### src/rtl/uart_pkg.sv
// Shared types and constants for the configurable UART receiver.
package uart_pkg;

  typedef enum logic [2:0] {
    IDLE,
    START,
    DATA,
    PARITY,
    STOP
  } rx_state_t;

  localparam int PARITY_NONE = 0;
  localparam int PARITY_EVEN = 1;
  localparam int PARITY_ODD  = 2;

endpackage

### src/rtl/uart_rx_sync.sv
// Two-flop synchroniser for the asynchronous rx pad; resets to the idle-high line level.
module uart_rx_sync (
  input  logic clk,
  input  logic rst_n,
  input  logic d,
  output logic q
);

  logic meta;

  // NOTE: sequential state uses non-blocking assignments so both flops sample
  // their inputs from the same clock edge; blocking here would collapse the pair.
  always_ff @(posedge clk or negedge rst_n) begin
    if (!rst_n) begin
      meta <= 1'b1;
      q    <= 1'b1;
    end else begin
      meta <= d;
      q    <= meta;
    end
  end

endmodule

### src/rtl/uart_rx_cfg.sv
// Configurable oversampling UART receiver (data width, parity, stop bits).
// Define UART_RX_MAJORITY_EN for 2-of-3 majority voting on every bit decision.
module uart_rx_cfg
  import uart_pkg::*;
#(
  parameter int DATA_BITS   = 8,
  parameter int OVERSAMPLE  = 16,
  parameter int PARITY_MODE = PARITY_NONE,
  parameter int STOP_BITS   = 1
) (
  input  logic                 clk,
  input  logic                 rst_n,
  input  logic                 s_tick,
  input  logic                 rx,
  output logic                 rx_done,
  output logic [DATA_BITS-1:0] d_out,
  output logic                 parity_err,
  output logic                 frame_err,
  output logic                 busy
);

  localparam int TW = $clog2(OVERSAMPLE);
  localparam logic [TW-1:0] HALF_LAST = TW'(OVERSAMPLE / 2 - 1);
  localparam logic [TW-1:0] FULL_LAST = TW'(OVERSAMPLE - 1);
  localparam logic [3:0]    DATA_LAST = 4'(DATA_BITS - 1);
  localparam logic [3:0]    STOP_LAST = 4'(STOP_BITS - 1);
  localparam logic          ODD_PAR   = (PARITY_MODE == PARITY_ODD);

  rx_state_t            state;
  logic [TW-1:0]        tick_cnt;
  logic [3:0]           bit_cnt;
  logic [DATA_BITS-1:0] shift;
  logic                 perr;
  logic                 ferr;
  logic                 rx_s;
  logic                 rx_prev;
  logic                 bit_val;

  uart_rx_sync u_sync (
    .clk   (clk),
    .rst_n (rst_n),
    .d     (rx),
    .q     (rx_s)
  );

`ifdef UART_RX_MAJORITY_EN
  // hist holds rx_s from the two previous ticks, so at sample count S the vote
  // covers counts S-2, S-1 and S without changing the decision point.
  logic [1:0] hist;

  always_ff @(posedge clk or negedge rst_n) begin
    if (!rst_n)      hist <= 2'b11;
    else if (s_tick) hist <= {hist[0], rx_s};
  end

  assign bit_val = (hist[1] & hist[0]) | (hist[1] & rx_s) | (hist[0] & rx_s);
`else
  assign bit_val = rx_s;
`endif

  always_ff @(posedge clk or negedge rst_n) begin
    if (!rst_n) begin
      state      <= IDLE;
      tick_cnt   <= '0;
      bit_cnt    <= '0;
      shift      <= '0;
      perr       <= 1'b0;
      ferr       <= 1'b0;
      rx_prev    <= 1'b1;
      rx_done    <= 1'b0;
      d_out      <= '0;
      parity_err <= 1'b0;
      frame_err  <= 1'b0;
      busy       <= 1'b0;
    end else begin
      rx_done <= 1'b0;
      rx_prev <= rx_s;
      case (state)
        IDLE: begin
          // Falling edge only: a line stuck low after a break never restarts.
          if (rx_prev && !rx_s) begin
            state    <= START;
            tick_cnt <= '0;
            busy     <= 1'b1;
          end
        end
        START: begin
          if (s_tick) begin
            if (tick_cnt == HALF_LAST) begin
              tick_cnt <= '0;
              bit_cnt  <= '0;
              if (!bit_val) begin
                state <= DATA;
              end else begin
                state <= IDLE;
                busy  <= 1'b0;
              end
            end else begin
              tick_cnt <= tick_cnt + 1'b1;
            end
          end
        end
        DATA: begin
          if (s_tick) begin
            if (tick_cnt == FULL_LAST) begin
              tick_cnt <= '0;
              shift    <= {bit_val, shift[DATA_BITS-1:1]};
              if (bit_cnt == DATA_LAST) begin
                bit_cnt <= '0;
                perr    <= 1'b0;
                ferr    <= 1'b0;
                state   <= (PARITY_MODE != PARITY_NONE) ? PARITY : STOP;
              end else begin
                bit_cnt <= bit_cnt + 1'b1;
              end
            end else begin
              tick_cnt <= tick_cnt + 1'b1;
            end
          end
        end
        PARITY: begin
          if (s_tick) begin
            if (tick_cnt == FULL_LAST) begin
              tick_cnt <= '0;
              perr     <= ((^shift) ^ bit_val) != ODD_PAR;
              state    <= STOP;
            end else begin
              tick_cnt <= tick_cnt + 1'b1;
            end
          end
        end
        STOP: begin
          if (s_tick) begin
            if (tick_cnt == FULL_LAST) begin
              tick_cnt <= '0;
              if (!bit_val) ferr <= 1'b1;
              if (bit_cnt == STOP_LAST) begin
                bit_cnt    <= '0;
                d_out      <= shift;
                parity_err <= perr;
                frame_err  <= ferr | ~bit_val;
                rx_done    <= 1'b1;
                busy       <= 1'b0;
                state      <= IDLE;
              end else begin
                bit_cnt <= bit_cnt + 1'b1;
              end
            end else begin
              tick_cnt <= tick_cnt + 1'b1;
            end
          end
        end
        // NOTE: the default arm recovers from an illegal encoding; every
        // register already holds its value when not assigned, so no latch risk.
        default: begin
          state <= IDLE;
          busy  <= 1'b0;
        end
      endcase
    end
  end

endmodule
### config.mk
export PLATFORM = asap7
export DESIGN_NAME = uart_rx_cfg
export DESIGN_NICKNAME = d
export VERILOG_FILES = /design/src/rtl/uart_pkg.sv /design/src/rtl/uart_rx_sync.sv /design/src/rtl/uart_rx_cfg.sv
export SDC_FILE = /design/constraint.sdc
export NUM_CORES = 1
export LEC_CHECK = 0
export BUFFER_PORTS_ARGS = -buffer_cell BUFx2_ASAP7_75t_R
export CAP_MARGIN = 30
export CORE_ASPECT_RATIO = 1.75
export CORE_MARGIN = 1
export CORE_UTILIZATION = 63
export CORNER = TC
export CTS_CLUSTER_DIAMETER = 8
export CTS_CLUSTER_SIZE = 12
export DETAILED_ROUTE_END_ITERATION = 16
export HOLD_SLACK_MARGIN = 15.0
export MAX_ROUTING_LAYER = M5
export PLACE_DENSITY = 0.85
export SLEW_MARGIN = 20
export SYNTH_ARGS = -nofsm -noshare
export SYNTH_HDL_FRONTEND = slang
export SYNTH_SLANG_ARGS = --single-unit
### constraint.sdc
# times in ps, capacitances in fF
create_clock -name clk -period 485 [get_ports clk]
set_clock_uncertainty 20 [all_clocks]
set_input_delay 121.25 -clock clk [delete_from_list [all_inputs] [get_ports clk]]
set_output_delay 121.25 -clock clk [all_outputs]
set_load 1 [all_outputs]
After elaboration in Yosys (flattened, before gate mapping)
Cells that the tools add are included.
{ "totals": {"wordCells": 110, "regBits": 36, "in_bits": 4, "out_inout_bits": 12} }
{ "op_classes": {"addsub": 2, "n_eq_ne": 21, "reduce_logical": 19, "n_bitwise": 4, "mux": 50} }
{ "ops": {"columns": ["op", "count"], "rows": [
  ["$mux 4", 13],
  ["$mux 3", 11],
  ["$ne 2x2->1 const B", 12],
  ["$pmux 4 s3", 2],
  ["$mux 1", 19],
  ["$pmux 3 s5", 1],
  ["$reduce_and 7->1", 2],
  ["$reduce_and 11->1", 1],
  ["$add 4x1->4 const B", 2],
  ["$eq 4x3->1 const B", 2],
  ["$reduce_and 4->1", 2],
  ["$reduce_and 8->1", 1],
  ["$reduce_xor 8->1", 1],
  ["$eq 3x2->1 const B", 2],
  ["$reduce_and 6->1", 1],
  ["$reduce_bool 3->1", 2],
  ["$eq 4x4->1 const B", 1],
  ["$logic_not 4->1", 1],
  ["$ne 2x1->1 const B", 2],
  ["$pmux 1 s2", 2],
  ["$pmux 1 s4", 1],
  ["$reduce_bool 2->1", 2],
  ["$eq 3x1->1 const B", 1],
  ["$eq 3x3->1 const B", 1],
  ["other kinds (10)", 11]
]} }

Longest topological paths before layout
Gate-level depths: netlist of run 1.
{ "depth": {"word_depth": 5, "mapped_depth": 8, "ltp_nobuf": 6} }

Modules after synthesis
From an unflattened synthesis of run 1, not the netlist that was laid out.
{ "unflattened": {"cells_unflattened": 205, "hier_area_um2": 29.918} }
{ "by_module_without_submodules": {"columns": ["module", "n_inst", "cells_each", "area_per_inst_um2"], "rows": [
  ["uart_rx_cfg", 1, 200, 28.970],
  ["uart_rx_sync", 1, 5, 0.948]
]} }

Worst setup path before layout of run 1
OpenSTA, ideal clock, no wires.
{ "synth_path": {"kind": "input to register", "start": "input s_tick", "end": "register state[1]", "setup_time_ps": 20.8, "t_arrival_ps": 241.1, "path_stages": 4, "t_required_ps": 444.2, "n_path_buf": 0, "path_slack_ps": 203.1, "cell_sequence": "AND4x2 > OA221x2 > OA21x2 > AO32x2"} }
{ "synth_between": {"elab_chain_len": 2, "elab_cells_between_ends": 5, "classes_between": "eq/ne: 4; reduce/logical: 1"} }
{ "synth_lines": {"columns": ["item", "line", "text"], "rows": [
  ["start: declaration", "uart_rx_cfg.sv:13", "input logic s_tick,"],
  ["$ne 2x2->1 (no source line)", null, null],
  ["$reduce_and 11->1 (no source line) (*)", null, null],
  ["end signal: assignment", "uart_rx_cfg.sv:112", "state <= (PARITY_MODE != PARITY_NONE) ? PARITY : STOP;"],
  ["end: declaration", "uart_rx_cfg.sv:29", "rx_state_t state;"]
]} }
Mark *: on every way between the ends. The rest lies on a longest branch, timed or not.
A chain may end at the register's enable or synchronous reset.

Worst setup path after layout of run 1
{ "layout_path": {"start": "register state[1]", "end": "register bit_cnt[1]"} }
{ "layout_between": {"elab_chain_len": 3, "elab_cells_between_ends": 12, "classes_between": "eq/ne: 9; mux: 1; reduce/logical: 2"} }
{ "layout_lines": {"columns": ["item", "line", "text"], "rows": [
  ["$eq 3x2->1, or another cell as far along", "uart_rx_cfg.sv:78", "case (state)"],
  ["$ne 2x2->1 (no source line) or $reduce_bool 3->1 (tied branches)", null, null],
  ["$reduce_and 7->1 (no source line)", null, null],
  ["end signal: assignment", "uart_rx_cfg.sv:114", "bit_cnt <= bit_cnt + 1'b1;"],
  ["end signal: assignment", "uart_rx_cfg.sv:146", "bit_cnt <= bit_cnt + 1'b1;"],
  ["end: declaration", "uart_rx_cfg.sv:31", "logic [3:0] bit_cnt;"]
]} }
Several ways; a longest one is shown, not always the timed one.

==> results of run 1 <==
where the power goes:
group / leakage (nW) / internal, mW / total, mW / switching, mW
clock: 0.827 / 0.0209 / 0.0514 / 0.0304
sequential: 6.08 / 0.0812 / 0.102 / 0.0205
combinational: 16.7 / 0.0402 / 0.0912 / 0.0510
total: 23.6 / 0.142 / 0.244 / 0.102
worst reg2reg max path, stage by stage (launching register included):
cell and delay (ps):
DFFASRHQNx1 99, INVx2 28, AND3x1 65, OR2x2 40, AND4x1 31, AO21x1 17
cell usage after synthesis, types with 2 or more instances:
cell type     n
NAND2x2       2
AO21x1       10
INVx1        27
OAI21x1       6
XNOR2x1       2
INVx2         2
NAND2x1      19
AND4x1        5
OA211x2       2
NOR2x1        4
OAI22x1       2
AND2x2        4
AOI21x1      11
DFFASRHQNx1  36
XNOR2x2       5
AND3x1       14
BUFx2         2
AO32x1        2
OA21x2       15
OR2x2         5
BUFx4f        3
OR3x1         2
per-layer routing:
layer  up-vias  track usage  wire length (um)
M3          71        0.165               256
M7           -            -                 0
M6           0            -                 0
M4          14       0.0205                28
M5           0       0.0308                13
M1         703            -                 -
M2         997        0.139               137
cell type report:
class	count	area, um^2
clock inverter	2	0.160
multi-input combinational	120	12.9
inverter	30	1.39
tie	36	1.57
sequential	36	13.6
tap	64	1.87
fill	230	10.7
clock buffer	6	0.569
timing repair buffer	15	1.09
kinds of logic after synthesis:
logic type,after synthesis,synth area share
DFF,36,0.474
xor gates and xnor gates,8,0.0455
AOI/OAI and AO/OA,52,0.202
and+or+nand+nor,60,0.200
buffers and inverters,37,0.0774
other,1,0.00152
metrics by stage:
stage,total power [mW],utilization
after global routing,0.253,0.757
final,0.244,0.757
after global placement,0.194,0.740
after floorplan,0.188,-
after CTS,0.244,0.757
after detailed placement,0.194,0.740
registers in the layout, indices dropped and copies added (netlist names):
name         cells
d_out            8
shift            8
bit_cnt          4
tick_cnt         4
state            3
busy             1
ferr             1
frame_err        1
parity_err       1
perr             1
rx_done          1
rx_prev          1
u_sync.meta      1
u_sync.q         1
final timing paths:
kind	startpoint	depth (start not counted)	to	slack (ps)
worst min-delay path	u_sync.meta	1	u_sync.q	25
min in group asynchronous	rst_n	1	d_out[6]	71
worst min register to register	u_sync.meta	1	u_sync.q	25
max in group asynchronous	rst_n	1	rx_prev	299
worst max-delay path	state[1]	5	bit_cnt[1]	168
worst max register to register	state[1]	5	bit_cnt[1]	168
==> results.md, run 1 <==
- Crit path kind: reg2reg
- Rows: 32
- Yosys reg bits: 36
- Cell area after synthesis: 28.8 um^2
- Slew @ Worst Pin: 161 ps
- HP Class: reg2reg
- Area Overhead vs Synth: 15.2%
- Final worst-path cycle share: 0.653
- Vias in the first global route: 1667
- Post-Route WL: 436 um
- Clock Tree Buf Depth: 2
- # diodes: 0
- DR DRC count: 0
- Yosys top cell area share: 0.474
- RSZ-0062 raised after global routing: no
- Area leader, netlist: DFFASRHQNx1
- Top area cells in the synthesized netlist: DFFASRHQNx1, NAND2x1, OA21x2
- Post-CTS Setup Inserts: 0
- Total number of H-tree levels: 2
- Synth cell types: 36
- Worst path top cell family by delay: simple AND/OR/NAND/NOR gates
- HPWL after DPL: 328 um
- Total gr overflow: 0
- Vias: 1785
- CTS tree: done
- Fraction of layout cells with a size suffix above 1: 0.261
- Setup-violating endpoint count in the final report: 0
- Peak supply drop: 3.14 mV
- Startpoint types: register
- Most frequent cells in the layout: DFFASRHQNx1, TIEHIx1, INVx1
- Die height: 10.9 um
- Sequential share of the synthesized area: 0.474
- Worst Path Arrival: 333 ps
- Critical Path Max Stage Delay: 99 ps
- DR vias/cell: 5.78
- Global-route wire length before repair: 737 um
- Max Cap Violations: 0
- Hold Slack: 24.6 ps
- Top Ports: 16
- Clock Pin Slew Worst Setup and Hold Paths: 35 ps
- Status: completed
- Min Tclk post-route: 317 ps
- Largest net degree at the start of global routing: 37
- DIE WIDTH: 7.11 um
- Mean Syn Cell Area: 0.149 um^2
- Final ANT Viol Nets: 0
- Hold Vio Cnt, Final: 0
- CTS buffer count: 5
- RD Place Congestion: 0.594
- Worst-path fanout max: 12
- Yosys warnings: 1
- DR pass1 iterations: 2
- Worst path bufs/invs: 1
- Hold_buf cts: 0
- Slowest CP cell: DFFASRHQNx1
- Clock sink count: 36
- Worst Setup Slack, final: 168 ps
- GRT Util Overall: 0.0958
- Die Area: 77.8 um^2
- Leakage power: 23.6 nW
- Design Area, Final: 33.2 um^2
- Average wire per standard cell: 1.41 um
- Rel. slew slack: 0.496
- CP cell instances: INVx2, AND3x1, OR2x2, AND4x1, AO21x1
- IO Port Bufs: 15
- Non-filler cells, final: 309
- Clock root cell: BUFx2
- Worst-Skew Late Latency: 53 ps
- Area after DPL: 32.5 um^2
- Area of the core: 43.9 um^2
- Max-slew violation count: 0
- PostCTS Resize Cnt: 0
- Nets: 248
- Max Clock Freq: 3160 MHz
- Cell Pwr Density: 7360 nW/um^2
- Ys flop type: DFFASRHQNx1
- CP required: 502 ps
- Ys async rst share: 1.00
- Initial Utilization: 0.657
- Post-Synthesis Cells: 194
- Setup_tns: 0 ps
- Dpl cells: 301
- Crit path capture type: register
- Drt initial violations: 48
- Pre-CTS WS: 156 ps
Power figures use the tool's default switching activity.
==> run 2: changes to the inputs <==
CORE_UTILIZATION = 54   (was 63)
PLACE_DENSITY = 0.77   (was 0.85)
clock period = 258 ps   (was 485 ps; I/O delays follow)
==> run 2 against run 1 <==
Net effect:
- non-clock buffer count increased by 58
- the run now ends with setup timing unresolved
- die area increased by 13%
- maximum frequency rose by 14%
- clock power rose by 91%
- critical path depth unchanged
- critical endpoint is now state[1]
- routed wire length is 23% higher
- global-route usage is 0.43 points higher
- sequential cell count is the same
- sequential power rose by 66%
- first-iteration DRC count fell by 15%
- setup slack got worse by 190 ps
- register-to-register slack lost 190 ps
==> results.md, run 2 (synthesis results as in run 1) <==
- Final Power: 556 uW
- Area after DPL: 36.5 um^2
- Average wire per standard cell: 1.43 um
- Crit path kind: reg2reg
- M3 WL: 319 um
- Worst path bufs/invs: 0
- DR pass1 iterations: 3
- Clock root cell: BUFx2
- Slowest CP cell: DFFASRHQNx1
- Max-slew violation count: 0
- GR peak layer: M3
- M2 wire length: 169 um
- Setup-violating endpoint count in the final report: 20
- Worst-path fanout max: 3
- Min Tclk post-route: 277 ps
- Max Clock Freq: 3610 MHz
- CTS tree: done
- Biggest regs: d_out: 8 flops, shift: 8 flops
- Final worst-path cycle share: 1.07
- HPWL after DPL: 384 um
- RSZ-0062 raised after global routing: yes
- HP Class: in2reg
- Clock Pin Slew Worst Setup and Hold Paths: 35 ps
- # diodes: 0
- M4 Usage GRT: 0.0167
- Die height: 11.7 um
- Max Cap Violations: 0
- Rel. slew slack: 0.744
- Vias: 2092
- Hold Vio Cnt, Final: 0
- Nets: 309
- Register area: 13.6 um^2
- Clock Tree Buf Depth: 2
- Commonest non-fill, non-tap cell in the layout: BUFx3
- Worst-Skew Late Latency: 54 ps
- DR DRC count: 0
- Final ANT Viol Nets: 0
- CP cell instances: AND4x1, AND4x2, OA221x2, OA21x2, AO32x2
- Slew @ Worst Pin: 82.0 ps
- Clock sink count: 36
- Leakage power: 35.5 nW
- DR vias/cell: 5.56
- RD Place Congestion: 0.552
- Worst path top cell family by delay: simple AND/OR/NAND/NOR gates
- Total number of H-tree levels: 2
- Multi-input logic area: 13.3 um^2
- IO Port Bufs: 15
- Status: complete, but fails checks
- Initial Utilization: 0.559
- Area of the core: 51.5 um^2
- Worst Setup Slack, final: -19.2 ps
- CTS buffer count: 5
- M2 usage: 0.146
- Most frequent cells in the layout: BUFx3, DFFASRHQNx1, TIEHIx1
- Total gr overflow: 0
- Worst Path Arrival: 293 ps
- Critical Path Max Stage Delay: 68 ps
- GRT Util Overall: 0.100
- Vias in the first global route: 2065
- Global-route wire length before repair: 889 um
- Crit path capture type: register
- M4 routed WL: 35 um
- Post-Route WL: 536 um
- DIE WIDTH: 7.52 um
- Pre-CTS WS: -8.12 ps
- Area Overhead vs Synth: 37.5%
- CP required: 274 ps
- Violated checks: setup timing
- Drt initial violations: 41
- Die Area: 87.7 um^2
- Peak supply drop: 7.63 mV
- Top Ports: 16
- Startpoint types: register
- Fraction of layout cells with a size suffix above 1: 0.431
- Global routing usage on M3: 0.182
- Number of fill cells: 263
- Cell Pwr Density: 14000 nW/um^2
- Fin util: 0.769
- Largest net degree at the start of global routing: 28
- Design Area, Final: 39.6 um^2
- Rows: 35
[run 2: cell types whose count changed in the layout (fill, tap and decap cells not counted), sizes merged]
cell | before | now
BUF | 21 | 79
INV | 32 | 35
[run 2: timing repair]
item                                   CTS  global route
setup buffers                            6             6
resized for setup                        8            11
gates cloned                             1             3
setup endpoints to repair               28            30
hold buffers                             4             1
pin swaps                               14            13
endpoints found under the hold margin   10             2
[run 2: power by group]
| group | total [mW] | internal, mW | switching, mW |
|---|---|---|---|
| sequential | 0.169 | 0.152 | 0.0162 |
| combinational | 0.290 | 0.146 | 0.143 |
| clock | 0.0982 | 0.0394 | 0.0588 |
| total | 0.556 | 0.338 | 0.218 |
[run 2: worst paths after layout]
check	slack, ps	end	start	depth (start not counted)
max	-19	state[1]	bit_cnt[1]	5
min	20	u_sync.meta	rx	3
max reg2reg	-19	state[1]	bit_cnt[1]	5
min reg2reg	25	u_sync.q	u_sync.meta	1
max in group asynchronous	145	u_sync.q	rst_n	4
min in group asynchronous	31	d_out[7]	rst_n	4
[run 2: final cells by class]
type | count | share of cell area
clock buffers | 6 | 0.0144
multi-input cells | 120 | 0.336
well taps | 70 | 0.0515
tie cells | 36 | 0.0397
repair inverters | 3 | 0.00589
inverters | 30 | 0.0353
repair buffers | 73 | 0.168
flip-flops and latches | 36 | 0.344
clock inverters | 2 | 0.00405
[run 2: tightest hold or removal path, cell delays in order]
cell   delay (ps)
BUFx2          15
BUFx2          17
BUFx2          17
[run 2: layer usage]
layer  vias to the layer above  share of wire
M1                         827              -
M2                        1166           0.32
M3                          87           0.60
M4                          12          0.065
M5                           0          0.021
M6                           0              0
M7                           -              0
[run 2: metrics by stage]
step,std cells,TNS (ps),hold WS (ps)
final,376,-115,19.8
after global routing,376,-271,15.4
after CTS,366,-46.2,15.6
after detailed placement,347,-39.5,27.7
after global placement,347,-17.4,26.7
after floorplan,229,-86.5,17.8
==> run 3: changes to the inputs <==
CORE_ASPECT_RATIO = unset   (was 1.75)
==> run 3 against run 2 <==
Net effect:
- the run still ends with setup timing unresolved
- first-iteration DRC count shrank 34%
- via count grew 0.33%
- largest cell class unchanged
- critical path depth grew 1
- utilization shrank 1.5 points
- total power is essentially flat
- largest power group unchanged
- design area shrank 3.3%
- die area shrank 1.3%
- sequential cell count is the same
==> results.md, run 3 (synthesis results as in run 1) <==
- Violated checks: setup timing
- Rel. slew slack: 0.649
- Dpl cells: 330
- Min Tclk post-route: 270 ps
- Non-filler cells, final: 351
- RD Place Congestion: 0.585
- Nets: 302
- # diodes: 0
- Crit path capture type: register
- Final ANT Viol Nets: 0
- Largest net degree at the start of global routing: 24
- Fraction of layout cells with a size suffix above 1: 0.418
- Worst-path fanout max: 8
- Max Clock Freq: 3700 MHz
- Worst R2R Path Depth: 6
- Max-slew violation count: 0
- Leakage power: 33.9 nW
- Top Ports: 16
- Vias: 2099
- Hold depth: 3
- Biggest regs: d_out: 8 flops, shift: 8 flops
- M2 wire length: 200 um
- RSZ-0062 raised after global routing: yes
- Clock Tree Buf Depth: 2
- Total gr overflow: 0
- Post-Route WL: 534 um
- DR pass1 iterations: 2
- Startpoint types: register
- Setup-violating endpoint count in the final report: 19
- Status: complete, but fails checks
- Hold Vio Cnt, Final: 0
- CTS buffer count: 5
- Die Area: 86.6 um^2
- Worst Path Arrival: 289 ps
- Most frequent cells in the layout: BUFx3, DFFASRHQNx1, TIEHIx1
- Average wire per standard cell: 1.52 um
- Slew @ Worst Pin: 112 ps
- Clock root cell: BUFx2
- Worst-Skew Late Latency: 56 ps
- Vias in the first global route: 2021
- CTS tree: done
- Initial Utilization: 0.567
- Die height: 9.30 um
- IO Port Bufs: 15
- Clock sink count: 36
- Final Power: 556 uW
- Cell Pwr Density: 14500 nW/um^2
- Number of fill cells: 260
- M4 routed WL: 42 um
- Total number of H-tree levels: 2
- Clock Pin Slew Worst Setup and Hold Paths: 35 ps
- Highest metal used: M5
- Worst Setup Slack, final: -12.3 ps
- Rows: 26
- Final worst-path cycle share: 1.05
- DR vias/cell: 5.98
- Global-route wire length before repair: 901 um
- Peak supply drop: 3.49 mV
- HPWL after DPL: 383 um
- CP required: 277 ps
- DIE WIDTH: 9.30 um
- Area Overhead vs Synth: 32.9%
- GRT Util Overall: 0.107
- Area of the core: 50.8 um^2
- M3 WL: 276 um
- HP Class: in2reg
- Drt initial violations: 27
- Crit path kind: reg2reg
- DR DRC count: 0
- Commonest non-fill, non-tap cell in the layout: BUFx3
- Max Cap Violations: 0
[run 3: cell types whose count changed in the layout (fill, tap and decap cells not counted), sizes merged]
cell	change
INV	-2
BUF	-5
[run 3: where the power goes]
group	switching, mW	internal, mW	total (mW)
combinational	0.144	0.145	0.289
clock	0.0598	0.0393	0.0992
sequential	0.0154	0.152	0.168
total	0.219	0.337	0.556
[run 3: worst max-delay path, cell delays in order (launching register included)]
cell and delay, ps:
DFFASRHQNx1 78, BUFx6f 30, AND3x4 25, OAI21x1 13
OA221x2 33, OA21x2 25, AO32x2 28
[run 3: final timing paths]
kind / start / to / slack (ps)
setup / recovery: state[0] / state[1] / -12
hold / removal: rx / u_sync.meta / 19
setup reg to reg: state[0] / state[1] / -12
hold reg to reg: u_sync.meta / u_sync.q / 24
max in group asynchronous: rst_n / bit_cnt[2] / 111
min in group asynchronous: rst_n / d_out[4] / 29
[run 3: area by class of cell]
cell class / instances / area (um^2) / share of cell area
timing repair inverter: 1 / 0.0583 / 0.00152
sequential: 36 / 13.6 / 0.356
clock buffer: 6 / 0.569 / 0.0149
multi-input combinational: 120 / 13.2 / 0.343
tap: 52 / 1.52 / 0.0396
inverter: 30 / 1.41 / 0.0369
tie: 36 / 1.57 / 0.0411
clock inverter: 2 / 0.160 / 0.00419
timing repair buffer: 68 / 6.20 / 0.162
[run 3: timing repair]
item,in CTS,in global routing
gates resized for setup,6,4
setup buffers,8,0
pin swaps,7,2
cloned,1,0
hold buffers,3,1
setup endpoints to repair,21,30
endpoints found under the hold margin,20,6
[run 3: metrics by stage]
step / hold WS (ps) / setup slack (ps) / utilization / setup TNS [ps] / cell area [um^2]
after floorplan: 17.8 / -17.2 / - / -86.5 / 30.4
after global placement: 27.0 / -6.55 / 0.712 / -53.9 / 36.2
after detailed placement: 29.6 / -10.3 / 0.712 / -75.8 / 36.2
after CTS: 15.1 / -9.11 / 0.750 / -57.8 / 38.1
after global routing: 16.0 / -16.0 / 0.754 / -218 / 38.3
final: 18.7 / -12.3 / 0.754 / -77.7 / 38.3
[run 3: routing by layer]
metal,vias to the layer above,global-route usage
M2,1162,0.184
M1,813,-
M7,-,-
M4,15,0.0248
M5,0,0.0250
M6,0,-
M3,109,0.166
